Note: the PDK is modified. The flow below ran on ASAP7 with modified .lib files, in which the cells' delays, pin capacitances and power were randomly rescaled. The results are therefore not those of the original ASAP7. The other PDK files (.lef, .gds, wire RC) are unchanged.

### src/rtl/qtr_sampler_if.sv
// Link between qtr_sampler and the QTR reflectance front end.
// qtr_en is held high for a whole conversion; qtr_valid is a one-cycle strobe that qualifies qtr_value.
interface qtr_sampler_if;
    logic       qtr_en;
    logic [7:0] qtr_value;
    logic       qtr_valid;

    modport master (output qtr_en, input qtr_value, input qtr_valid);
    modport slave  (input qtr_en, output qtr_value, output qtr_valid);
endinterface

### src/rtl/qtr_sampler.sv
// Periodic QTR trigger with 4-sample moving average, hysteresis line flag
// and a sticky conversion timeout.
module qtr_sampler #(
    parameter int CLK_FREQUENCY  = 60_000_000,
    parameter int PERIOD_CYCLES  = 600_000,
    parameter int TIMEOUT_CYCLES = 180_000
) (
    input  logic                 clk,
    input  logic                 reset,
    input  logic                 enable,
    qtr_sampler_if.master        qtr,
    input  logic [7:0]           thresh_hi,
    input  logic [7:0]           thresh_lo,
    output logic [7:0]           raw,
    output logic [7:0]           avg,
    output logic                 sample_stb,
    output logic                 on_line,
    output logic                 timeout_err,
    output logic [1:0]           dbg_state
);
    localparam int MAX_CYC = (PERIOD_CYCLES > TIMEOUT_CYCLES) ? PERIOD_CYCLES : TIMEOUT_CYCLES;
    localparam int CNT_W   = $clog2(MAX_CYC + 1);

    if (CLK_FREQUENCY < 1 || PERIOD_CYCLES < 1 || TIMEOUT_CYCLES < 1) begin : g_param_check
        $error("qtr_sampler: frequency and cycle counts must be positive");
    end

    typedef enum logic [1:0] {
        S_IDLE    = 2'd0,
        S_CONVERT = 2'd1,
        S_UPDATE  = 2'd2,
        S_WAIT    = 2'd3
    } state_t;

    state_t           state;
    logic [CNT_W-1:0] timeout_cnt;
    logic [CNT_W-1:0] period_cnt;
    logic             first;
    logic [7:0]       samples [4];
    logic [9:0]       sum;
    logic [7:0]       avg_next;

    always_comb begin
        sum      = {2'b00, samples[0]} + {2'b00, samples[1]}
                 + {2'b00, samples[2]} + {2'b00, samples[3]};
        avg_next = sum[9:2];
    end

    // Dropping the request in the valid cycle keeps the front end from retriggering.
    assign qtr.qtr_en = (state == S_CONVERT) && !qtr.qtr_valid;
    assign dbg_state  = state;

    always_ff @(posedge clk or negedge reset) begin
        if (!reset) begin
            state       <= S_IDLE;
            timeout_cnt <= '0;
            period_cnt  <= '0;
            first       <= 1'b0;
            raw         <= 8'h00;
            avg         <= 8'h00;
            sample_stb  <= 1'b0;
            on_line     <= 1'b0;
            timeout_err <= 1'b0;
            for (int i = 0; i < 4; i++) samples[i] <= 8'h00;
        end else begin
            sample_stb <= 1'b0;
            if (!enable) begin
                // Abort: results and buffer are kept, the next enable preloads again.
                state       <= S_IDLE;
                timeout_err <= 1'b0;
                first       <= 1'b0;
            end else begin
                case (state)
                    S_IDLE: begin
                        state       <= S_CONVERT;
                        first       <= 1'b1;
                        timeout_cnt <= '0;
                    end
                    S_CONVERT: begin
                        if (qtr.qtr_valid) begin
                            raw   <= qtr.qtr_value;
                            first <= 1'b0;
                            state <= S_UPDATE;
                            if (first) begin
                                for (int i = 0; i < 4; i++) samples[i] <= qtr.qtr_value;
                            end else begin
                                samples[0] <= samples[1];
                                samples[1] <= samples[2];
                                samples[2] <= samples[3];
                                samples[3] <= qtr.qtr_value;
                            end
                        end else if (timeout_cnt == CNT_W'(TIMEOUT_CYCLES - 1)) begin
                            timeout_err <= 1'b1;
                            state       <= S_WAIT;
                            period_cnt  <= '0;
                        end else begin
                            timeout_cnt <= timeout_cnt + 1'b1;
                        end
                    end
                    S_UPDATE: begin
                        avg        <= avg_next;
                        sample_stb <= 1'b1;
                        // Set test wins so inverted thresholds still behave deterministically.
                        if (avg_next >= thresh_hi)      on_line <= 1'b1;
                        else if (avg_next <= thresh_lo) on_line <= 1'b0;
                        state      <= S_WAIT;
                        period_cnt <= '0;
                    end
                    S_WAIT: begin
                        if (period_cnt == CNT_W'(PERIOD_CYCLES)) begin
                            state       <= S_CONVERT;
                            timeout_cnt <= '0;
                        end else begin
                            period_cnt <= period_cnt + 1'b1;
                        end
                    end
                    default: state <= S_IDLE;
                endcase
            end
        end
    end
endmodule

### src/flat_wrapper.sv
// flat-port wrapper written by rule: the top's interface ports become plain ports
module qtr_sampler_flat 
#(
    parameter int CLK_FREQUENCY  = 60_000_000,
    parameter int PERIOD_CYCLES  = 600_000,
    parameter int TIMEOUT_CYCLES = 180_000
)
  (clk, reset, enable, thresh_hi, thresh_lo, raw, avg, sample_stb, on_line, timeout_err, dbg_state, qtr_qtr_en, qtr_qtr_value, qtr_qtr_valid);
  qtr_sampler_if qtr_i ();
  input  logic clk;
  input  logic reset;
  input  logic enable;
  input  logic [7:0] thresh_hi;
  input  logic [7:0] thresh_lo;
  output logic [7:0] raw;
  output logic [7:0] avg;
  output logic sample_stb;
  output logic on_line;
  output logic timeout_err;
  output logic [1:0] dbg_state;
  output wire logic [$bits(qtr_i.qtr_en)-1:0] qtr_qtr_en;
  input wire logic [$bits(qtr_i.qtr_value)-1:0] qtr_qtr_value;
  input wire logic [$bits(qtr_i.qtr_valid)-1:0] qtr_qtr_valid;
  assign qtr_qtr_en = qtr_i.qtr_en;
  assign qtr_i.qtr_value = qtr_qtr_value;
  assign qtr_i.qtr_valid = qtr_qtr_valid;
  qtr_sampler #(.CLK_FREQUENCY(CLK_FREQUENCY), .PERIOD_CYCLES(PERIOD_CYCLES), .TIMEOUT_CYCLES(TIMEOUT_CYCLES)) u_core (.clk(clk), .reset(reset), .enable(enable), .qtr(qtr_i), .thresh_hi(thresh_hi), .thresh_lo(thresh_lo), .raw(raw), .avg(avg), .sample_stb(sample_stb), .on_line(on_line), .timeout_err(timeout_err), .dbg_state(dbg_state));
endmodule
### config.mk
export PLATFORM = asap7
export DESIGN_NAME = qtr_sampler_flat
export DESIGN_NICKNAME = d
export VERILOG_FILES = /design/src/rtl/qtr_sampler_if.sv /design/src/rtl/qtr_sampler.sv /design/src/flat_wrapper.sv
export SDC_FILE = /design/constraint.sdc
export NUM_CORES = 1
export LEC_CHECK = 0
export ABC_AREA = 1
export BC_NLDM_LIB_FILES = /design/modified/asap7sc7p5t_AO_RVT_FF_nldm_211120.lib /design/modified/asap7sc7p5t_INVBUF_RVT_FF_nldm_220122.lib /design/modified/asap7sc7p5t_OA_RVT_FF_nldm_211120.lib /design/modified/asap7sc7p5t_SIMPLE_RVT_FF_nldm_211120.lib /design/modified/asap7sc7p5t_SEQ_RVT_FF_nldm_220123.lib
export BUFFER_PORTS_ARGS = -buffer_cell BUFx2_ASAP7_75t_R
export CELL_PAD_IN_SITES_DETAIL_PLACEMENT = 0
export CELL_PAD_IN_SITES_GLOBAL_PLACEMENT = 1
export CORE_UTILIZATION = 49
export CORNER = BC
export CTS_BUF_LIST = BUFx16f_ASAP7_75t_R
export DETAILED_ROUTE_END_ITERATION = 10
export PLACE_DENSITY_LB_ADDON = 0.1
export SYNTH_ARGS = -nofsm -noshare
export SYNTH_HDL_FRONTEND = slang
export SYNTH_SLANG_ARGS = --single-unit
### constraint.sdc
# times in ps, capacitances in fF
create_clock -name clk -period 400 [get_ports clk]
set_input_delay 20 -clock clk [delete_from_list [all_inputs] [get_ports clk]]
set_output_delay 20 -clock clk [all_outputs]
set_load 5 [all_outputs]
### asap7_excerpts/config.mk
# Excerpt of asap7/config.mk
# The design's config.mk overrides what is set with ?=.
export DONT_USE_CELLS          = *x1p*_ASAP7* *xp*_ASAP7*
export DONT_USE_CELLS          += SDF* ICG*
export PLACE_DENSITY ?= 0.60
export MIN_ROUTING_LAYER       ?= M2
export MIN_CLK_ROUTING_LAYER   ?= M4
export MAX_ROUTING_LAYER       ?= M7
### asap7_excerpts/tech.lef
# Excerpt of asap7/lef/asap7_tech_1x_201209.lef
LAYER M1
  TYPE ROUTING ;
  DIRECTION VERTICAL ;
  PITCH 0.036 ;
  WIDTH 0.018 ;
END M1
LAYER M2
  TYPE ROUTING ;
  DIRECTION HORIZONTAL ;
  WIDTH 0.018 ;
  PITCH 0.045 0.036 ;
END M2
LAYER M3
  TYPE ROUTING ;
  DIRECTION VERTICAL ;
  PITCH 0.036 ;
  WIDTH 0.018 ;
END M3
LAYER M4
  TYPE ROUTING ;
  DIRECTION HORIZONTAL ;
  PITCH 0.048 ;
  WIDTH 0.024 ;
END M4
LAYER M5
  TYPE ROUTING ;
  DIRECTION VERTICAL ;
  PITCH 0.048 ;
  WIDTH 0.024 ;
END M5
LAYER M6
  TYPE ROUTING ;
  DIRECTION HORIZONTAL ;
  PITCH 0.064 ;
  WIDTH 0.032 ;
END M6
LAYER M7
  TYPE ROUTING ;
  DIRECTION VERTICAL ;
  PITCH 0.064 ;
  WIDTH 0.032 ;
  TYPE ROUTING ;
  DIRECTION VERTICAL ;
END M7
# Excerpt of asap7/lef/asap7sc7p5t_28_R_1x_220121a.lef
SITE asap7sc7p5t
  CLASS CORE ;
  SIZE 0.054 BY 0.270 ;
END asap7sc7p5t
### asap7_excerpts/setRC.tcl
# Excerpt of asap7/setRC.tcl
# kohm/um and fF/um, for estimates until the routed wires are extracted.
set_layer_rc -layer M2 -resistance 4.62311E-02 -capacitance 1.84542E-01
set_layer_rc -layer M3 -resistance 3.63251E-02 -capacitance 1.53955E-01
set_layer_rc -layer M4 -resistance 2.03083E-02 -capacitance 1.89434E-01
set_layer_rc -layer M5 -resistance 1.93005E-02 -capacitance 1.71593E-01
set_layer_rc -layer M6 -resistance 1.18619E-02 -capacitance 1.76146E-01
set_layer_rc -layer M7 -resistance 1.25311E-02 -capacitance 1.47030E-01
set_wire_rc -signal -resistance 3.23151E-02 -capacitance 1.73323E-01
set_wire_rc -clock -resistance 5.13971E-02 -capacitance 1.44549E-01
### asap7_excerpts/modified/cells.lib
/* modified .lib (not the original values) */
/* An excerpt, not the whole library; the values are the modified ones that the flow read. Cells:
   for some kinds of gate, the type with the most instances after synthesis of run 1. It also covers
   part of the worst setup path after synthesis of run 1. Some of that path's arcs have their delay
   table, with only the index points near the path's slews and loads. Of an arc's conditions, only
   those that set its delay on the path are kept. Further tables are examples, with their first few
   index points only. All files have the units and conditions of the first. Everything else is left
   out. */
/* /design/modified/asap7sc7p5t_AO_RVT_FF_nldm_211120.lib (modified) */
library (asap7sc7p5t_AO_RVT_FF_nldm_211120) {
  delay_model : table_lookup;
  capacitive_load_unit (1,ff);
  leakage_power_unit : "1pW";
  time_unit : "1ps";
  voltage_unit : "1V";
  input_threshold_pct_fall : 50;
  input_threshold_pct_rise : 50;
  nom_voltage : 0.77;
  output_threshold_pct_fall : 50;
  output_threshold_pct_rise : 50;
  slew_lower_threshold_pct_fall : 10;
  slew_lower_threshold_pct_rise : 10;
  slew_upper_threshold_pct_fall : 90;
  slew_upper_threshold_pct_rise : 90;
  lu_table_template (delay_template_7x7_x1) {
    variable_1 : input_net_transition;
    variable_2 : total_output_net_capacitance;
  }
  power_lut_template (power_template_7x7_x1) {
    variable_1 : input_transition_time;
    variable_2 : total_output_net_capacitance;
  }
  cell (AO21x1_ASAP7_75t_R) {
    area : 0.08748;
    leakage_power () {
      value : 59.0509;
    }
    pin (Y) {
      direction : output;
      function : "(A1 * A2) + (B)";
      max_capacitance : 46.08;
      timing () {
        related_pin : "B";
        timing_sense : positive_unate;
        timing_type : combinational;
        when : "(!A1 * A2)";
        cell_fall (delay_template_7x7_x1) {
          index_1 ("20, 40");
          index_2 ("0.72, 1.44, 2.88");
          values ( \
            "14.7333, 16.5205, 19.6018", \
            "17.3457, 19.2012, 22.3458" \
          );
        }
      }
      internal_power () {
        related_pin : "B";
        when : "(!A1 * !A2)";
        rise_power (power_template_7x7_x1) {
          index_1 ("5, 10");
          index_2 ("0.72, 1.44");
          values ( \
            "0.1283, 0.134336", \
            "0.122139, 0.127106" \
          );
        }
      }
    }
    pin (A1) {
      direction : input;
      capacitance : 0.78741;
    }
    pin (A2) {
      direction : input;
      capacitance : 0.8054;
    }
    pin (B) {
      direction : input;
      capacitance : 0.805768;
    }
  }
}
/* /design/modified/asap7sc7p5t_INVBUF_RVT_FF_nldm_220122.lib (modified) */
library (asap7sc7p5t_INVBUF_RVT_FF_nldm_211120) {
  lu_table_template (delay_template_7x7_x1) {
    variable_1 : input_net_transition;
    variable_2 : total_output_net_capacitance;
  }
  cell (BUFx2_ASAP7_75t_R) {
    area : 0.0729;
    leakage_power () {
      value : 44.3591;
    }
    pin (Y) {
      direction : output;
      function : "A";
      max_capacitance : 92.16;
      timing () {
        related_pin : "A";
        timing_sense : positive_unate;
        timing_type : combinational;
        cell_rise (delay_template_7x7_x1) {
          index_1 ("5, 10");
          index_2 ("1.44, 2.88, 5.76");
          values ( \
            "7.6998, 9.08748, 11.5481", \
            "8.625, 10.0091, 12.4713" \
          );
        }
      }
    }
    pin (A) {
      direction : input;
      capacitance : 0.68668;
    }
  }
  cell (INVx1_ASAP7_75t_R) {
    area : 0.04374;
    leakage_power () {
      value : 18.9174;
    }
    pin (Y) {
      direction : output;
      function : "!A";
      max_capacitance : 46.08;
    }
    pin (A) {
      direction : input;
      capacitance : 0.827296;
    }
  }
  cell (INVx2_ASAP7_75t_R) {
    area : 0.05832;
    pin (Y) {
      direction : output;
      function : "!A";
      max_capacitance : 92.16;
      timing () {
        related_pin : "A";
        timing_sense : negative_unate;
        timing_type : combinational;
        cell_rise (delay_template_7x7_x1) {
          index_1 ("5, 10, 20");
          index_2 ("2.88, 5.76");
          values ( \
            "4.51118, 7.06438", \
            "5.62932, 8.13806", \
            "7.43351, 10.4537" \
          );
        }
      }
    }
    pin (A) {
      direction : input;
      capacitance : 1.59774;
    }
  }
}
/* /design/modified/asap7sc7p5t_OA_RVT_FF_nldm_211120.lib (modified) */
library (asap7sc7p5t_OA_RVT_FF_nldm_211120) {
  lu_table_template (delay_template_7x7_x1) {
    variable_1 : input_net_transition;
    variable_2 : total_output_net_capacitance;
  }
  cell (OA21x2_ASAP7_75t_R) {
    area : 0.10206;
    pin (Y) {
      direction : output;
      function : "(A1 * B) + (A2 * B)";
      max_capacitance : 92.16;
      timing () {
        related_pin : "A1";
        timing_sense : positive_unate;
        timing_type : combinational;
        cell_rise (delay_template_7x7_x1) {
          index_1 ("5, 10");
          index_2 ("1.44, 2.88");
          values ( \
            "15.3067, 17.7833", \
            "16.737, 19.2141" \
          );
        }
      }
    }
    pin (A1) {
      direction : input;
      capacitance : 0.853333;
    }
    pin (A2) {
      direction : input;
      capacitance : 0.894916;
    }
    pin (B) {
      direction : input;
      capacitance : 0.878123;
    }
  }
  cell (OAI21x1_ASAP7_75t_R) {
    area : 0.11664;
    leakage_power () {
      value : 52.1975;
    }
    pin (Y) {
      direction : output;
      function : "(!A1 * !A2) + (!B)";
      max_capacitance : 46.08;
    }
    pin (A1) {
      direction : input;
      capacitance : 1.71011;
    }
    pin (A2) {
      direction : input;
      capacitance : 1.48891;
    }
    pin (B) {
      direction : input;
      capacitance : 1.90287;
    }
  }
}
/* /design/modified/asap7sc7p5t_SIMPLE_RVT_FF_nldm_211120.lib (modified) */
library (asap7sc7p5t_SIMPLE_RVT_FF_nldm_250407) {
  lu_table_template (delay_template_7x7) {
    variable_1 : input_net_transition;
    variable_2 : total_output_net_capacitance;
  }
  power_lut_template (power_template_7x7) {
    variable_1 : input_transition_time;
    variable_2 : total_output_net_capacitance;
  }
  cell (AND2x2_ASAP7_75t_R) {
    area : 0.08748;
    cell_leakage_power : 46.6086;
    leakage_power () {
      value : 46.6086;
    }
    pin (Y) {
      direction : output;
      function : "(A * B)";
      max_capacitance : 92.16;
      timing () {
        related_pin : "A";
        timing_sense : positive_unate;
        timing_type : combinational;
        cell_fall (delay_template_7x7) {
          index_1 ("5, 10");
          index_2 ("1.44, 2.88, 5.76");
          values ( \
            "13.9016, 16.0224, 19.6275", \
            "15.5004, 17.6213, 21.2307" \
          );
        }
      }
    }
    pin (A) {
      direction : input;
      capacitance : 0.588148;
    }
    pin (B) {
      direction : input;
      capacitance : 0.600091;
    }
  }
  cell (FAx1_ASAP7_75t_R) {
    area : 0.20412;
    cell_leakage_power : 65.4435;
    leakage_power () {
      value : 65.4435;
    }
    pin (CON) {
      direction : output;
      function : "(!A * !B) + (!A * !CI) + (!B * !CI)";
      max_capacitance : 46.08;
    }
    pin (SN) {
      direction : output;
      function : "(A * B * !CI) + (A * !B * CI) + (!A * B * CI) + (!A * !B * !CI)";
      max_capacitance : 46.08;
      timing () {
        related_pin : "CI";
        timing_sense : positive_unate;
        timing_type : combinational;
        when : "(A * !B)";
        cell_rise (delay_template_7x7) {
          index_1 ("5, 10");
          index_2 ("2.88, 5.76");
          values ( \
            "29.3904, 49.1725", \
            "30.2447, 50.0544" \
          );
        }
      }
    }
    pin (A) {
      direction : input;
      capacitance : 2.4928;
    }
    pin (B) {
      direction : input;
      capacitance : 2.73522;
    }
    pin (CI) {
      direction : input;
      capacitance : 2.01457;
    }
  }
  cell (NAND2x1_ASAP7_75t_R) {
    area : 0.08748;
    cell_leakage_power : 63.5298;
    leakage_power () {
      value : 63.5298;
    }
    pin (Y) {
      direction : output;
      function : "(!A) + (!B)";
      max_capacitance : 46.08;
      timing () {
        related_pin : "B";
        timing_sense : negative_unate;
        timing_type : combinational;
        cell_fall (delay_template_7x7) {
          index_1 ("5, 10, 20");
          index_2 ("0.72, 1.44, 2.88");
          values ( \
            "2.89538, 3.76749, 5.45307", \
            "3.54232, 4.5867, 6.30785", \
            "4.29009, 5.67644, 7.87957" \
          );
        }
      }
      internal_power () {
        related_pin : "B";
        rise_power (power_template_7x7) {
          index_1 ("5, 10, 20");
          index_2 ("0.72, 1.44, 2.88");
          values ( \
            "0.3341, 0.365279, 0.393807", \
            "0.304719, 0.33177, 0.363234", \
            "0.294332, 0.310515, 0.332225" \
          );
        }
      }
    }
    pin (A) {
      direction : input;
      capacitance : 1.12214;
    }
    pin (B) {
      direction : input;
      capacitance : 1.12377;
    }
  }
  cell (NOR2x1_ASAP7_75t_R) {
    area : 0.08748;
    cell_leakage_power : 44.4967;
    leakage_power () {
      value : 44.4967;
    }
    pin (Y) {
      direction : output;
      function : "(!A * !B)";
      max_capacitance : 46.08;
      timing () {
        related_pin : "A";
        timing_sense : negative_unate;
        timing_type : combinational;
        cell_fall (delay_template_7x7) {
          index_1 ("20, 40");
          index_2 ("2.88, 5.76");
          values ( \
            "12.4941, 17.5435", \
            "16.1665, 22.176" \
          );
        }
      }
    }
    pin (A) {
      direction : input;
      capacitance : 1.44896;
    }
    pin (B) {
      direction : input;
      capacitance : 1.46857;
    }
  }
  cell (OR4x1_ASAP7_75t_R) {
    area : 0.10206;
    cell_leakage_power : 31.4134;
    leakage_power () {
      value : 31.4134;
    }
    pin (Y) {
      direction : output;
      function : "(A) + (B) + (C) + (D)";
      max_capacitance : 46.08;
      timing () {
        related_pin : "A";
        timing_sense : positive_unate;
        timing_type : combinational;
        cell_rise (delay_template_7x7) {
          index_1 ("5, 10, 20");
          index_2 ("0.72, 1.44");
          values ( \
            "7.95459, 9.597", \
            "9.09116, 10.7355", \
            "10.6579, 12.3351" \
          );
        }
      }
    }
    pin (A) {
      direction : input;
      capacitance : 0.860578;
    }
    pin (B) {
      direction : input;
      capacitance : 0.803875;
    }
    pin (C) {
      direction : input;
      capacitance : 0.802158;
    }
    pin (D) {
      direction : input;
      capacitance : 0.82588;
    }
  }
  cell (TIEHIx1_ASAP7_75t_R) {
    area : 0.04374;
    cell_leakage_power : 0.389181;
    leakage_power () {
      value : 0.389181;
    }
    pin (H) {
      direction : output;
      function : "1";
    }
  }
  cell (XOR2x2_ASAP7_75t_R) {
    area : 0.16038;
    cell_leakage_power : 123.022;
    leakage_power () {
      value : 123.022;
    }
    pin (Y) {
      direction : output;
      function : "(A * !B) + (!A * B)";
      max_capacitance : 92.16;
      timing () {
        related_pin : "A";
        timing_sense : non_unate;
        timing_type : combinational;
        cell_rise (delay_template_7x7) {
          index_1 ("10, 20, 40");
          index_2 ("1.44, 2.88, 5.76");
          values ( \
            "18.971, 20.9705, 24.3683", \
            "20.9416, 22.9428, 26.3427", \
            "23.8553, 25.8408, 29.2319" \
          );
        }
      }
    }
    pin (A) {
      direction : input;
      capacitance : 0.965951;
    }
    pin (B) {
      direction : input;
      capacitance : 1.04929;
    }
  }
}
/* /design/modified/asap7sc7p5t_SEQ_RVT_FF_nldm_220123.lib (modified) */
library (asap7sc7p5t_SEQ_RVT_FF_nldm_220123) {
  lu_table_template (delay_template_7x7) {
    variable_1 : input_net_transition;
    variable_2 : total_output_net_capacitance;
  }
  power_lut_template (passive_power_template_7x1) {
    variable_1 : input_transition_time;
  }
  cell (DFFASRHQNx1_ASAP7_75t_R) {
    area : 0.37908;
    leakage_power () {
      value : 133.47;
    }
    pin (QN) {
      direction : output;
      function : "IQN";
      max_capacitance : 46.08;
      timing () {
        related_pin : "CLK";
        timing_sense : non_unate;
        timing_type : rising_edge;
        cell_rise (delay_template_7x7) {
          index_1 ("5, 10");
          index_2 ("2.88, 5.76, 11.52");
          values ( \
            "38.8965, 47.0261, 60.855", \
            "40.1801, 48.3079, 62.1679" \
          );
        }
      }
    }
    pin (CLK) {
      direction : input;
      capacitance : 0.533341;
      internal_power () {
        when : "(!D * !RESETN * !SETN * !QN)";
        rise_power (passive_power_template_7x1) {
          index_1 ("5, 10, 20");
          values ( \
            "0.23415, 0.230762, 0.22748" \
          );
        }
      }
    }
    pin (D) {
      direction : input;
      capacitance : 0.660835;
    }
    pin (RESETN) {
      direction : input;
      capacitance : 0.851084;
    }
    pin (SETN) {
      direction : input;
      capacitance : 1.23433;
    }
    ff (IQN,IQNN) {
      clear : "!SETN";
      clocked_on : "CLK";
      next_state : "!D";
      preset : "!RESETN";
    }
  }
}
# results with the modified .lib
Cells and area after synthesis of run 1, for the excerpt's cell types
{"lib_cell": "NAND2x1", "n": 186, "total_area_um2": 16.271}
{"lib_cell": "INVx1", "n": 149, "total_area_um2": 6.517}
{"lib_cell": "DFFASRHQNx1", "n": 86, "total_area_um2": 32.601}
{"lib_cell": "AO21x1", "n": 79, "total_area_um2": 6.911}
{"lib_cell": "NOR2x1", "n": 67, "total_area_um2": 5.861}
{"lib_cell": "XOR2x2", "n": 25, "total_area_um2": 4.010}
{"lib_cell": "OAI21x1", "n": 25, "total_area_um2": 2.916}
{"lib_cell": "BUFx2", "n": 22, "total_area_um2": 1.604}
{"lib_cell": "OA21x2", "n": 11, "total_area_um2": 1.123}
{"lib_cell": "FAx1", "n": 10, "total_area_um2": 2.041}
{"lib_cell": "INVx2", "n": 10, "total_area_um2": 0.583}
{"lib_cell": "OR4x1", "n": 9, "total_area_um2": 0.919}
{"lib_cell": "AND2x2", "n": 3, "total_area_um2": 0.262}
{"lib_cell": "TIEHIx1", "n": 1, "total_area_um2": 0.044}
{"lib_cell": "other types (27)", "n": 115, "total_area_um2": 16.490}
{"lib_cell": "all cells", "n": 798, "total_area_um2": 98.153}

Cell delays on the worst setup path before layout of run 1
Ideal clock, no wire load.
{"block": "synth_launch", "path_kind": "register to register", "launch_clk_at_ps": 0.0}
{"lib_cell": "DFFASRHQNx1", "pins": "CLK to QN", "edges": "rise to rise", "input_slew_ps": 0.0, "fanout": 4, "output_load_fF": 5.63, "arc_delay_ps": 45.4, "out_arrival_ps": 45.4}
{"lib_cell": "NOR2x1", "pins": "A to Y", "edges": "rise to fall", "input_slew_ps": 36.2, "fanout": 3, "output_load_fF": 3.65, "arc_delay_ps": 17.0, "out_arrival_ps": 62.4}
{"lib_cell": "AO21x1", "pins": "B to Y", "edges": "fall to fall", "input_slew_ps": 20.6, "fanout": 1, "output_load_fF": 0.83, "arc_delay_ps": 15.1, "out_arrival_ps": 77.5}
{"lib_cell": "INVx1", "pins": "A to Y", "edges": "fall to rise", "input_slew_ps": 6.4, "fanout": 1, "output_load_fF": 1.49, "arc_delay_ps": 5.1, "out_arrival_ps": 82.6}
{"lib_cell": "OAI21x1", "pins": "A2 to Y", "edges": "rise to fall", "input_slew_ps": 7.2, "fanout": 2, "output_load_fF": 1.74, "arc_delay_ps": 8.4, "out_arrival_ps": 91.0}
{"lib_cell": "AO21x1", "pins": "A1 to Y", "edges": "fall to fall", "input_slew_ps": 15.0, "fanout": 1, "output_load_fF": 0.87, "arc_delay_ps": 14.3, "out_arrival_ps": 105.3}
{"lib_cell": "OA21x2", "pins": "B to Y", "edges": "fall to fall", "input_slew_ps": 6.5, "fanout": 2, "output_load_fF": 2.44, "arc_delay_ps": 14.0, "out_arrival_ps": 119.3}
{"lib_cell": "XOR2x2", "pins": "A to Y", "edges": "fall to rise", "input_slew_ps": 10.3, "fanout": 1, "output_load_fF": 2.01, "arc_delay_ps": 19.8, "out_arrival_ps": 139.1}
{"lib_cell": "FAx1", "pins": "CI to SN", "edges": "rise to rise", "input_slew_ps": 8.1, "fanout": 4, "output_load_fF": 4.31, "arc_delay_ps": 39.8, "out_arrival_ps": 178.9}
{"lib_cell": "XOR2x2", "pins": "B to Y", "edges": "rise to rise", "input_slew_ps": 48.4, "fanout": 4, "output_load_fF": 4.77, "arc_delay_ps": 30.2, "out_arrival_ps": 209.0}
{"lib_cell": "NAND2x1", "pins": "B to Y", "edges": "rise to fall", "input_slew_ps": 14.6, "fanout": 1, "output_load_fF": 0.83, "arc_delay_ps": 4.1, "out_arrival_ps": 213.1}
{"lib_cell": "INVx1", "pins": "A to Y", "edges": "fall to rise", "input_slew_ps": 5.0, "fanout": 1, "output_load_fF": 1.47, "arc_delay_ps": 4.8, "out_arrival_ps": 217.9}
{"lib_cell": "NAND3x1", "pins": "A to Y", "edges": "rise to fall", "input_slew_ps": 7.0, "fanout": 2, "output_load_fF": 2.60, "arc_delay_ps": 5.6, "out_arrival_ps": 223.4}
{"lib_cell": "NAND2x1", "pins": "B to Y", "edges": "fall to rise", "input_slew_ps": 9.9, "fanout": 1, "output_load_fF": 1.12, "arc_delay_ps": 5.1, "out_arrival_ps": 228.5}
{"lib_cell": "NAND2x1", "pins": "B to Y", "edges": "rise to fall", "input_slew_ps": 6.8, "fanout": 2, "output_load_fF": 1.70, "arc_delay_ps": 4.4, "out_arrival_ps": 232.9}
{"lib_cell": "AND2x2", "pins": "A to Y", "edges": "fall to fall", "input_slew_ps": 6.1, "fanout": 1, "output_load_fF": 0.80, "arc_delay_ps": 13.3, "out_arrival_ps": 246.2}
{"lib_cell": "MAJx2", "pins": "A to Y", "edges": "fall to fall", "input_slew_ps": 5.4, "fanout": 3, "output_load_fF": 4.19, "arc_delay_ps": 13.3, "out_arrival_ps": 259.5}
{"lib_cell": "INVx2", "pins": "A to Y", "edges": "fall to rise", "input_slew_ps": 8.9, "fanout": 3, "output_load_fF": 3.35, "arc_delay_ps": 5.8, "out_arrival_ps": 265.3}
{"lib_cell": "OA21x2", "pins": "A1 to Y", "edges": "rise to rise", "input_slew_ps": 7.9, "fanout": 1, "output_load_fF": 1.12, "arc_delay_ps": 15.6, "out_arrival_ps": 280.9}
{"lib_cell": "NAND2x1", "pins": "A to Y", "edges": "rise to fall", "input_slew_ps": 8.0, "fanout": 1, "output_load_fF": 1.09, "arc_delay_ps": 4.0, "out_arrival_ps": 284.9}
{"lib_cell": "NAND2x1", "pins": "A to Y", "edges": "fall to rise", "input_slew_ps": 5.0, "fanout": 1, "output_load_fF": 0.66, "arc_delay_ps": 4.3, "out_arrival_ps": 289.2}
{"block": "synth_capture", "t_arrival_ps": 289.2, "t_required_ps": 387.8, "path_slack_ps": 98.6}

# results with the modified .lib
==> metrics.md, run 1 <==
| Metric | Value |
|---|---|
| Flop2flop setup slack | `81 ps` |
| Largest family of logic cells by synthesized area | `simple AND/OR/NAND/NOR gates` |
| Final setup vio count | `0` |
| Hold Crit Depth | `2` |
| Power share of the clock group | `15.7%` |
| Peak VDD IR | `around 0.011 V` |
| Hold Path End | `u_core.raw[2]` |
| Asr flop ratio synth | `100%` |
| Multi-input logic area | `56.0 sq um` |
| Sw power | `1.38 mW` |
| Mapped Area | `a little under 100 sq um` |
| Adder-cell share of the synthesized area | `3.28%` |
| Relative slew slack | `29.9%` |
| Post-Syn Instances | `798` |
| Worst r2r path cells | `20` |
| Largest net degree at the start of global routing | `65` |
| Clk buf depth | `2` |
| Clock tree root buffer cell | `BUFx16f` |
| Final worst setup slack | `81.0 ps` |
| Primary FF master, synth | `DFFASRHQNx1` |
| First-pass GRT wire length | `2840 microns` |
| Simple-gate area share of the yosys netlist | `between 30 and 40%` |
| Seq cells post-synth | `86` |
| Count leader, synth | `NAND2x1` |
| Layout area overhead | `11.9%` |
| Sw Ratio | `51.8%` |
| Warnings from Yosys | `1` |
| Min-delay worst type | `in -> reg` |
| CTS tree | `built` |
| Max-Cap Viols | `0` |
| Syn_area_per_cell | `between 0.1 and 0.15 sq um` |
| Share of cells above drive strength 1 | `17.4%` |
| Vias in the first global route | `6,184` |
| Yosys cell types | `41` |
| Worst path required time | `between 400 and 500 ps` |
| Die height | `16.2 microns` |
| Max Slew Vio Count | `0` |
| Pre-CTS setup slack | `84.5 ps` |
| Comb pwr share | `72.1%` |
| Overall routing resource usage | `8.19%` |
| RSZ-0062 raised after global routing | `no` |
| Routed len/inst | `1.66 microns` |
| Final core occ | `between 50% and 60%` |
| Clock transition at the registers of the reported paths | `7 ps` |
| Vias per cell | `6.14` |
| Total CTS buffers | `9` |
| Initial Util | `49.6%` |
| # diodes | `0` |
| Hold Vio Cnt, Final | `0` |
| Die W | `16.2 microns` |
| Tot Pwr | `2.67 mW` |
| CP startpoint kind | `flop` |
| IO Count | `50` |
| Final Cycle Share | `79.7%` |
| Setup Crit Path Kind | `reg -> reg` |
| Pleak | `41.8 nW` |
| Post-DRT Antenna Nets | `0` |
| Register area | `32.6 sq um` |
| Net count, final | `953` |
| R2r endpoint | `u_core.on_line` |
| Critical path fanouts, max | `4` |
| Gpl congestion | `~0.54` |
| CP endpoint kind | `flop` |
| DP HPWL | `about 1300 microns` |
| Reg2reg start | `u_core.samples[16]` |
| Outcome | `finished clean` |
| Die area | `261 sq um` |
| XOR/XNOR share of the synthesized area | `5.27%` |
| Fillers | `1,111` |
| DRC viols | `0` |
| Commonest cells post-synth | `NAND2x1 (186), INVx1 (149), DFFASRHQNx1 (86)` |
| Worst EP arrival | `330 ps` |
| Worst hold slack | `5.20 ps` |
| Fmax | `3.13 GHz` |
| H-tree Lvls | `3` |
| Synth top area share | `between 30 and 40%` |
| Hold_buf cts | `0` |
| Drt total wl | `1700 microns` |
| Cell Pwr Density | `~24,000 mW/mm^2` |
| Congestion Overflow GR | `0` |
| TNS Setup | `0 ps` |
| Clock sink count | `86` |
| Routed vias | `6,286` |
| Largest cells by area after synthesis | `DFFASRHQNx1 (33%), NAND2x1 (17%), AO21x1 (7.0%)` |
| Hold path start | `qtr_qtr_value[2]` |
| Port Buffers | `49` |
| Least-Margin Pin Slew | `roughly 220 ps` |
| Drt initial violations | `91` |
| Tmin final | `319 ps` |
| Pre-antenna DRT Iters | `3` |
| Post-synthesis compound-gate area fraction | `12.5%` |
| Setup repair bufs after CTS | `0` |
| FP Rows | `52` |
| Clock Skew | `between 2 and 3 ps` |
| Worst-Skew Late Latency | `24 ps` |
| Floorplan core area | `198 sq um` |
| Area leader, netlist | `DFFASRHQNx1` |
| P_int | `1.29 mW` |
| Sequential share of power | `about an eighth` |
| Post-CTS Resized | `0` |
| Register area share after synthesis | `33.2%` |
-- metal layers --
metal | global-route usage [%] | up-vias | routed length [microns]
M5 | 1.88 | 0 | 43
M1 | - | 2548 | -
M3 | 17.6 | 197 | 889
M7 | 0 | - | 0
M2 | 18.3 | 3496 | 680
M6 | 0 | 0 | 0
M4 | 1.84 | 45 | 87
-- cell usage in the layout (no fill, tap or decap), drive strengths merged, types with 4 or more instances in the layout --
| master | n |
|---|---|
| NAND2 | 192 |
| INV | 166 |
| DFFASRHQN | 86 |
| TIEHI | 86 |
| AO21 | 84 |
| NOR2 | 74 |
| BUF | 59 |
| NAND3 | 44 |
| XOR2 | 28 |
| OAI21 | 25 |
| OA21 | 11 |
| FA | 10 |
| OR4 | 10 |
| MAJ | 9 |
| OR2 | 8 |
| XNOR2 | 4 |
| AND2 | 4 |
-- cell type report --
cell class / count / area share, %
well taps: 104 / 2.76
repair buffers: 50 / 3.65
clock buffers: 9 / 2.63
tie cells: 86 / 3.43
inverters: 160 / 6.55
multi-input cells: 522 / 51.0
clock inverters: 6 / 0.319
flip-flops and latches: 86 / 29.7
-- critical path, cell delays in order, from the launching register on --
cell and delay (ps):
DFFASRHQNx1 48, NOR2x1 18, AO21x1 15, INVx1 5
OAI21x1 9, AO21x1 16, OA21x2 15, XOR2x2 20
FAx1 42, XOR2x2 31, NAND2x1 4, INVx1 5
NAND3x1 6, NAND2x1 5, NAND2x1 4, AND2x2 14
MAJx2 13, INVx2 6, OA21x2 16, NAND2x1 4
NAND2x1 4
-- per-stage QoR --
stage / instance area, sq um / instances
floorplan: 102 / 883
global placement: 106 / 1007
detailed placement: 107 / 1008
CTS: 110 / 1023
global route: 110 / 1023
finish: 110 / 1023
-- power groups by stage --
stage	Clock [mW]	Sequential [mW]	Combinational (mW)
floorplan	0	0.311	1.79
global placement	0	0.326	1.92
detailed placement	0	0.328	1.93
CTS	0.424	0.326	1.94
global route	0.433	0.331	2.02
finish	0.420	0.325	1.92
-- kinds of logic (layout without fill, tap and decap cells) --
kind of cell / count (synthesis) / after routing
other: 1 / 86
AO/OA/AOI/OAI: 126 / 126
AND/OR/NAND/NOR: 345 / 345
XOR/XNOR: 32 / 32
adder cells (fa/ha/maj): 19 / 19
flip-flops: 86 / 86
buffers and inverters: 189 / 225
-- registers in the layout, indices dropped and copies added (netlist names) --
signal	cells
u_core.samples	24
u_core.period_cnt	20
u_core.timeout_cnt	20
u_core.avg	8
u_core.raw	8
u_core.dbg_state	2
u_core.first	1
u_core.on_line	1
u_core.sample_stb	1
u_core.timeout_err	1
-- worst max path at each step --
stage	start	end	slack, ps
floorplan	u_core.samples[16]	u_core.on_line	99
global placement	u_core.samples[16]	u_core.on_line	89
detailed placement	u_core.samples[16]	u_core.on_line	84
CTS	u_core.samples[16]	u_core.on_line	82
global route	u_core.samples[16]	u_core.on_line	69
finish	u_core.samples[16]	u_core.on_line	81
No activity file was read; power rests on OpenSTA's default activity.
==> run 2: changes to the inputs <==
==> constraint.sdc (replaced) <==
# times in ps, capacitances in fF
create_clock -name clk -period 300 [get_ports clk]
set_input_delay 15 -clock clk [delete_from_list [all_inputs] [get_ports clk]]
set_output_delay 15 -clock clk [all_outputs]
set_load 5 [all_outputs]
# results with the modified .lib
==> metrics.md, run 2 (synthesis gave the netlist of run 1 again) <==
| Metric | Value |
|---|---|
| Outcome | `finished clean` |
| CP endpoint kind | `flop` |
| Clock tree root buffer cell | `BUFx16f` |
| Die area | `261 sq um (unchanged)` |
| Layout area overhead | `13.3%` |
| Routed vias | `6,428 (+2.3%)` |
| CP startpoint kind | `flop` |
| Top delay family on crit path | `simple AND/OR/NAND/NOR gates` |
| Vias per cell | `6.17 (+0.39%)` |
| Worst EP arrival | `298 ps (-32 ps)` |
| DP HPWL | `1250 microns (-1.1%)` |
| Worst path max stage delay | `41 ps (-7 ps)` |
| Cell Pwr Density | `32,700 mW/mm^2 (+35%)` |
| Fmax | `3.50 GHz (+12%)` |
| Share of cells above drive strength 1 | `19.3% (+1.9 points)` |
| Hold Vio Cnt, Final | `0 (unchanged)` |
| TNS Setup | `0 ps (unchanged)` |
| Commonest non-fill, non-tap cell in the layout | `NAND2x1` |
| # diodes | `0 (unchanged)` |
| Worst path required time | `312 ps (-99 ps)` |
| Pleak | `42.4 nW (+1.3%)` |
| RSZ-0062 raised after global routing | `no` |
| Setup Crit Path Kind | `reg -> reg` |
| Clk buf depth | `2 (unchanged)` |
| Largest net degree at the start of global routing | `87 (+34%)` |
| Worst-Skew Late Latency | `26 ps (+2 ps)` |
| Total CTS buffers | `9 (unchanged)` |
| Clock transition at the registers of the reported paths | `7 ps (about the same)` |
| Most frequent cells in the layout | `NAND2x1 (186), INVx1 (149), DFFASRHQNx1 (86), TIEHIx1 (86), AO21x1 (79)` |
| Initial Util | `49.6% (unchanged)` |
| Critical path fanouts, max | `5 (+1)` |
| Tot Pwr | `3.64 mW (+36%)` |
| Post-DRT Antenna Nets | `0 (unchanged)` |
| Congestion Overflow GR | `0 (unchanged)` |
| H-tree Lvls | `3 (unchanged)` |
| Biggest regs | `u_core.samples x24, u_core.period_cnt x20, u_core.timeout_cnt x20` |
| Routed len/inst | `1.62 microns (-2.3%)` |
| Clock sink count | `86 (unchanged)` |
| Drt total wl | `1690 microns (-0.53%)` |
| Drt initial violations | `140 (+54%)` |
| Floorplan core area | `198 sq um (unchanged)` |
| FP Rows | `52 (unchanged)` |
| Gpl congestion | `0.596 (+9.5%)` |
| Post-CTS Resized | `0 (unchanged)` |
| Min-delay worst type | `in -> reg` |
| Port Buffers | `49 (unchanged)` |
| Final setup vio count | `0 (unchanged)` |
| Die W | `16.2 microns (unchanged)` |
| Overall routing resource usage | `8.19% (about the same)` |
| First-pass GRT wire length | `2850 microns (+0.28%)` |
| Tmin final | `286 ps (-33.0 ps)` |
| Most Frequent Cell on Critical Path | `NAND2x1` |
| Crit path max-delay cell type | `DFFASRHQNx1` |
| Net count, final | `971 (+1.9%)` |
| Max-Cap Viols | `0 (unchanged)` |
| Die height | `16.2 microns (unchanged)` |
| Max Slew Vio Count | `0 (unchanged)` |
| Crit path cell chain | `NOR2x1 -> AO21x1 -> INVx1 -> OAI21x1 -> AO21x1 -> OA21x2 -> XOR2x2 -> FAx1 -> XOR2x2 -> NAND2x1 -> INVx1 -> NAND3x1 -> NAND2x1 -> NAND2x1 -> NAND2x1 -> OR2x2 -> NAND3x1 -> NAND2x1 -> INVx1 -> NAND2x1 -> NAND2x1 -> NAND2x1 -> NAND2x1` |
| DRC viols | `0 (unchanged)` |
| Final Cycle Share | `95.3% (+16 points)` |
| IO Count | `50 (unchanged)` |
| Vias in the first global route | `6,223 (+0.63%)` |
| Max reg flops | `24 (unchanged)` |
| Biggest register | `u_core.samples` |
| Least-Margin Pin Slew | `208 ps (-16.3 ps)` |
| Relative slew slack | `35.0% (+5.1 points)` |
| WP buf/inv | `3 (unchanged)` |
| Peak VDD IR | `0.0137 V (+27%)` |
| Pre-antenna DRT Iters | `4 (+1)` |
| CTS tree | `built` |
| Clock Skew | `4.44 ps (+1.64 ps)` |
==> run 2: changes by cell type in the layout (fill, tap and decap cells not counted) <==
cell and delta:
INVx1 -2, BUFx3 +9, INVx3 +3, BUFx2 +8
BUFx24 -1, BUFx6f +2, INVx2 -1, INVx4 +1
==> run 2: worst reg2reg max path, stage delays in order (launching register included) <==
cell and delay (ps):
DFFASRHQNx1 41, NOR2x1 15, AO21x1 16, INVx1 5
OAI21x1 9, AO21x1 15, OA21x2 15, XOR2x2 21
FAx1 27, XOR2x2 23, NAND2x1 6, INVx1 5
NAND3x1 8, NAND2x1 5, NAND2x1 6, NAND2x1 9
OR2x2 17, NAND3x1 8, NAND2x1 4, INVx1 5
NAND2x1 4, NAND2x1 5, NAND2x1 4, NAND2x1 4
==> run 2: area by class of cell <==
cell class | count | area [sq um]
Timing Repair Buffer | 68 | 5.23
Sequential cell | 86 | 32.6
Tap cell | 104 | 3.03
Tie cell | 86 | 3.76
Multi-Input combinational cell | 522 | 56.0
Inverter | 160 | 7.19
Clock buffer | 9 | 2.89
Fill cell | 1152 | 86.7
Clock inverter | 7 | 0.510
==> run 2: per-stage QoR <==
stage / instance area, sq um / setup slack [ps] / hold slack, ps / util (%) / std cells
floorplan: 102 / 0.421 / 0.801 / - / 883
global placement: 107 / 14.1 / 23.4 / 54.1 / 1016
detailed placement: 107 / 11.5 / 22.9 / 54.1 / 1016
CTS: 111 / 11.4 / 0.280 / 56.1 / 1039
global route: 111 / 2.82 / 0.0404 / 56.2 / 1042
finish: 111 / 14.0 / 1.54 / 56.2 / 1042
==> run 2: what timing repair did <==
item                       4_1_cts  5_1_grt
hold buffers                     7        1
setup endpoints to repair        0        1
setup buffers                    0        2
hold endpoints to repair        15        1
==> run 2: worst paths after layout <==
| kind | start | end | slack (ps) | depth (start not counted) |
|---|---|---|---|---|
| worst max-delay path | u_core.samples[24] | u_core.on_line | 14 | 23 |
| worst min-delay path | qtr_qtr_value[3] | u_core.raw[3] | 2 | 2 |
| worst max register to register | u_core.samples[24] | u_core.on_line | 14 | 23 |
| worst min register to register | u_core.on_line | u_core.on_line | 36 | 3 |
| max in group asynchronous | reset | u_core.timeout_cnt[5] | 231 | 3 |
| min in group asynchronous | reset | u_core.samples[10] | 2 | 3 |
==> run 2: routing by layer <==
| metal | routed length, microns | track usage, % | up-vias |
|---|---|---|---|
| M3 | 874 | 17.1 | 177 |
| M1 | - | - | 2587 |
| M4 | 82 | 1.67 | 48 |
| M5 | 40 | 1.95 | 0 |
| M6 | 0 | 0 | 0 |
| M2 | 694 | 19.0 | 3616 |
| M7 | 0 | 0 | - |
==> run 2: report_power, final <==
part | leakage [nW] | total (mW) | switching, mW | internal (mW)
clock | 1.70 | 0.578 | 0.214 | 0.364
sequential | 6.48 | 0.419 | 0.107 | 0.312
combinational | 34.2 | 2.64 | 1.55 | 1.09
total | 42.4 | 3.64 | 1.87 | 1.76
==> run 3: changes to the inputs <==
--- a/config.mk
+++ b/config.mk
@@ -10,9 +10,9 @@
 export BUFFER_PORTS_ARGS = -buffer_cell BUFx2_ASAP7_75t_R
 export CELL_PAD_IN_SITES_DETAIL_PLACEMENT = 0
 export CELL_PAD_IN_SITES_GLOBAL_PLACEMENT = 1
-export CORE_UTILIZATION = 49
+export CORE_UTILIZATION = 50
 export CORNER = BC
-export CTS_BUF_LIST = BUFx16f_ASAP7_75t_R
+export CTS_BUF_LIST = BUFx8_ASAP7_75t_R
 export DETAILED_ROUTE_END_ITERATION = 10
 export PLACE_DENSITY_LB_ADDON = 0.1
 export SYNTH_ARGS = -nofsm -noshare
# results with the modified .lib
==> metrics.md, run 3 (synthesis gave the netlist of run 1 again) <==
| Metric | Value |
|---|---|
| Max-Cap Viols | `0 (unchanged)` |
| Post-DRT Antenna Nets | `0 (unchanged)` |
| Sequential share of power | `12.5% (+1.0 points)` |
| Peak VDD IR | `0.0121 V (-11%)` |
| Vias in the first global route | `6,193 (-0.48%)` |
| Final Cycle Share | `96.6% (+1.3 points)` |
| Die W | `16.0 microns (-0.89%)` |
| Setup repair bufs after CTS | `0 (unchanged)` |
| Pleak | `41.4 nW (-2.2%)` |
| Layout area overhead | `11.6%` |
| Drt initial violations | `141 (+0.71%)` |
| P_int | `1.59 mW (-9.9%)` |
| Outcome | `finished clean` |
| Worst EP arrival | `304 ps (+6 ps)` |
| FP Rows | `51 (-1.9%)` |
| Commonest non-fill, non-tap cell in the layout | `NAND2x1` |
| CP endpoint kind | `flop` |
| # diodes | `0 (unchanged)` |
| Clock transition at the registers of the reported paths | `9 ps (+2 ps)` |
| DRC viols | `0 (unchanged)` |
| Cell Pwr Density | `31,200 mW/mm^2 (-4.7%)` |
| M4 Wirelength | `82 microns (unchanged)` |
| Die height | `16.0 microns (-0.89%)` |
| Largest net degree at the start of global routing | `75 (-14%)` |
| H-tree Lvls | `3 (unchanged)` |
| Post-CTS Resized | `0 (unchanged)` |
| Clock tree root buffer cell | `BUFx8` |
| Comb pwr share | `76.6% (+4.0 points)` |
| TNS Setup | `0 ps (unchanged)` |
| RSZ-0062 raised after global routing | `no` |
| Non-filler cells, final | `1,038 (-0.38%)` |
| Worst path required time | `315 ps (+2 ps)` |
| Critical path fanouts, max | `5 (unchanged)` |
| Biggest regs | `u_core.samples x24, u_core.period_cnt x20, u_core.timeout_cnt x20` |
| Pre-antenna DRT Iters | `4 (unchanged)` |
| Overall routing resource usage | `8.31% (+0.11 points)` |
| Setup Crit Path Kind | `reg -> reg` |
| Hold Vio Cnt, Final | `0 (unchanged)` |
| Dpl cells | `1,013 (-0.30%)` |
| Power share of the clock group | `10.9% (-5.0 points)` |
| Flop2flop setup slack | `10 ps (-4 ps)` |
| Finished Cell Area | `110 sq um (-1.4%)` |
| Sw Ratio | `53.5% (+2.0 points)` |
| Die area | `256 sq um (-1.8%)` |
| M3 Wirelength | `865 microns (-1.0%)` |
| Port Buffers | `49 (unchanged)` |
| Routed len/inst | `1.63 microns (+0.56%)` |
| Floorplan core area | `192 sq um (-3.1%)` |
| Worst-Skew Late Latency | `26 ps (about the same)` |
| Drt total wl | `1700 microns (+0.18%)` |
| Max reg flops | `24 (unchanged)` |
| Max Slew Vio Count | `0 (unchanged)` |
| Biggest register | `u_core.samples` |
| Cell Area, Placed | `107 sq um (-0.19%)` |
| Least-Margin Pin Slew | `170 ps (-37.6 ps)` |
| Vias per cell | `6.23 (+0.93%)` |
| DP HPWL | `1260 microns (+0.56%)` |
| Congestion Overflow GR | `0 (unchanged)` |
| Sw power | `1.83 mW (-2.5%)` |
| First-pass GRT wire length | `2860 microns (+0.35%)` |
| M2 Routed Length | `696 microns (+0.29%)` |
| Tot Pwr | `3.41 mW (-6.1%)` |
| Clock sink count | `86 (unchanged)` |
| Net count, final | `969 (-0.21%)` |
| Initial Util | `51.2% (+1.6 points)` |
| Min-delay worst type | `in -> reg` |
| Gpl congestion | `0.602 (+1.0%)` |
| Relative slew slack | `46.8% (+12 points)` |
| CP startpoint kind | `flop` |
| Tmin final | `290 ps (+3.80 ps)` |
| Routed vias | `6,463 (+0.54%)` |
| Most frequent cells in the layout | `NAND2x1 (186), INVx1 (152), DFFASRHQNx1 (86), TIEHIx1 (86), AO21x1 (79)` |
| Final setup vio count | `0 (unchanged)` |
| IO Count | `50 (unchanged)` |
| Fmax | `3.45 GHz (-1.3%)` |
| CTS tree | `built` |
| Clock Skew | `2.62 ps (-1.81 ps)` |
| Share of cells above drive strength 1 | `18.8% (-0.49 points)` |
| Total CTS buffers | `9 (unchanged)` |
| Clk buf depth | `2 (unchanged)` |
-- run 3: cell count changes in the layout (fill, tap and decap cells not counted) --
| cell | change |
|---|---|
| BUFx8 | +10 |
| BUFx16f | -9 |
| INVx1 | +3 |
| BUFx3 | -2 |
| INVx3 | -2 |
| BUFx2 | +1 |
| BUFx6f | -1 |
| INVx2 | -1 |
| INVx4 | -1 |
-- run 3: power groups by stage --
| stage | Clock (mW) | Sequential (mW) | Combinational (mW) |
|---|---|---|---|
| final | 0.372 | 0.428 | 2.61 |
| after detailed placement | 0 | 0.432 | 2.62 |
| after floorplan | 0 | 0.415 | 2.38 |
| after global routing | 0.391 | 0.434 | 2.74 |
| after global placement | 0 | 0.430 | 2.60 |
| after CTS | 0.379 | 0.429 | 2.63 |
-- run 3: stage by stage --
stage                     setup slack (ps)  hold slack [ps]  util [%]
after CTS                             9.77             1.39      57.1
after detailed placement              10.8             25.7      55.7
after global routing                 0.310             2.13      57.1
final                                 10.2             3.88      57.1
after floorplan                      0.421            0.801         -
after global placement                13.8             25.5      55.7
-- run 3: cell type report --
class                   instances  area [sq um]
clock buffers                  10          1.75
clock inverters                 6         0.350
fillers                      1083          82.3
inverters                     160          7.19
multi-input cells             522          56.0
flip-flops and latches         86          32.6
well taps                     102          2.97
tie cells                      86          3.76
repair buffers                 66          4.99
-- run 3: worst max-delay path, cell delays in order (launching register included) --
cell and delay, ps:
DFFASRHQNx1 44, NOR2x1 16, AO21x1 15, INVx1 5, OAI21x1 9, AO21x1 15
OA21x2 15, XOR2x2 21, FAx1 27, XOR2x2 23, NAND2x1 5, INVx1 5
NAND3x1 8, NAND2x1 5, NAND2x1 6, NAND2x1 9, OR2x2 17, NAND3x1 8
NAND2x1 4, INVx1 4, NAND2x1 4, NAND2x1 4, NAND2x1 4, NAND2x1 4
-- run 3: timing repair --
item	CTS	global route
endpoints found under the setup margin	0	0
endpoints found under the hold margin	9	0
hold buffers	9	0
-- run 3: worst paths after layout --
path	startpoint	cells past startpoint	endpoint
setup reg to reg	u_core.samples[24]	23	u_core.on_line
min in group asynchronous	reset	1	u_core.raw[2]
hold / removal	enable	3	u_core.dbg_state[0]
max in group asynchronous	reset	2	u_core.samples[21]
hold reg to reg	u_core.on_line	3	u_core.on_line
setup / recovery	u_core.samples[24]	23	u_core.on_line
-- run 3: metal layers --
metal	global-route usage, %	vias to the layer above	part of all wire (%)
M7	0	-	0.12
M6	0	2	0
M5	2.26	2	2.8
M4	1.71	48	4.8
M3	17.5	195	51
M2	18.9	3632	41
M1	-	2584	-
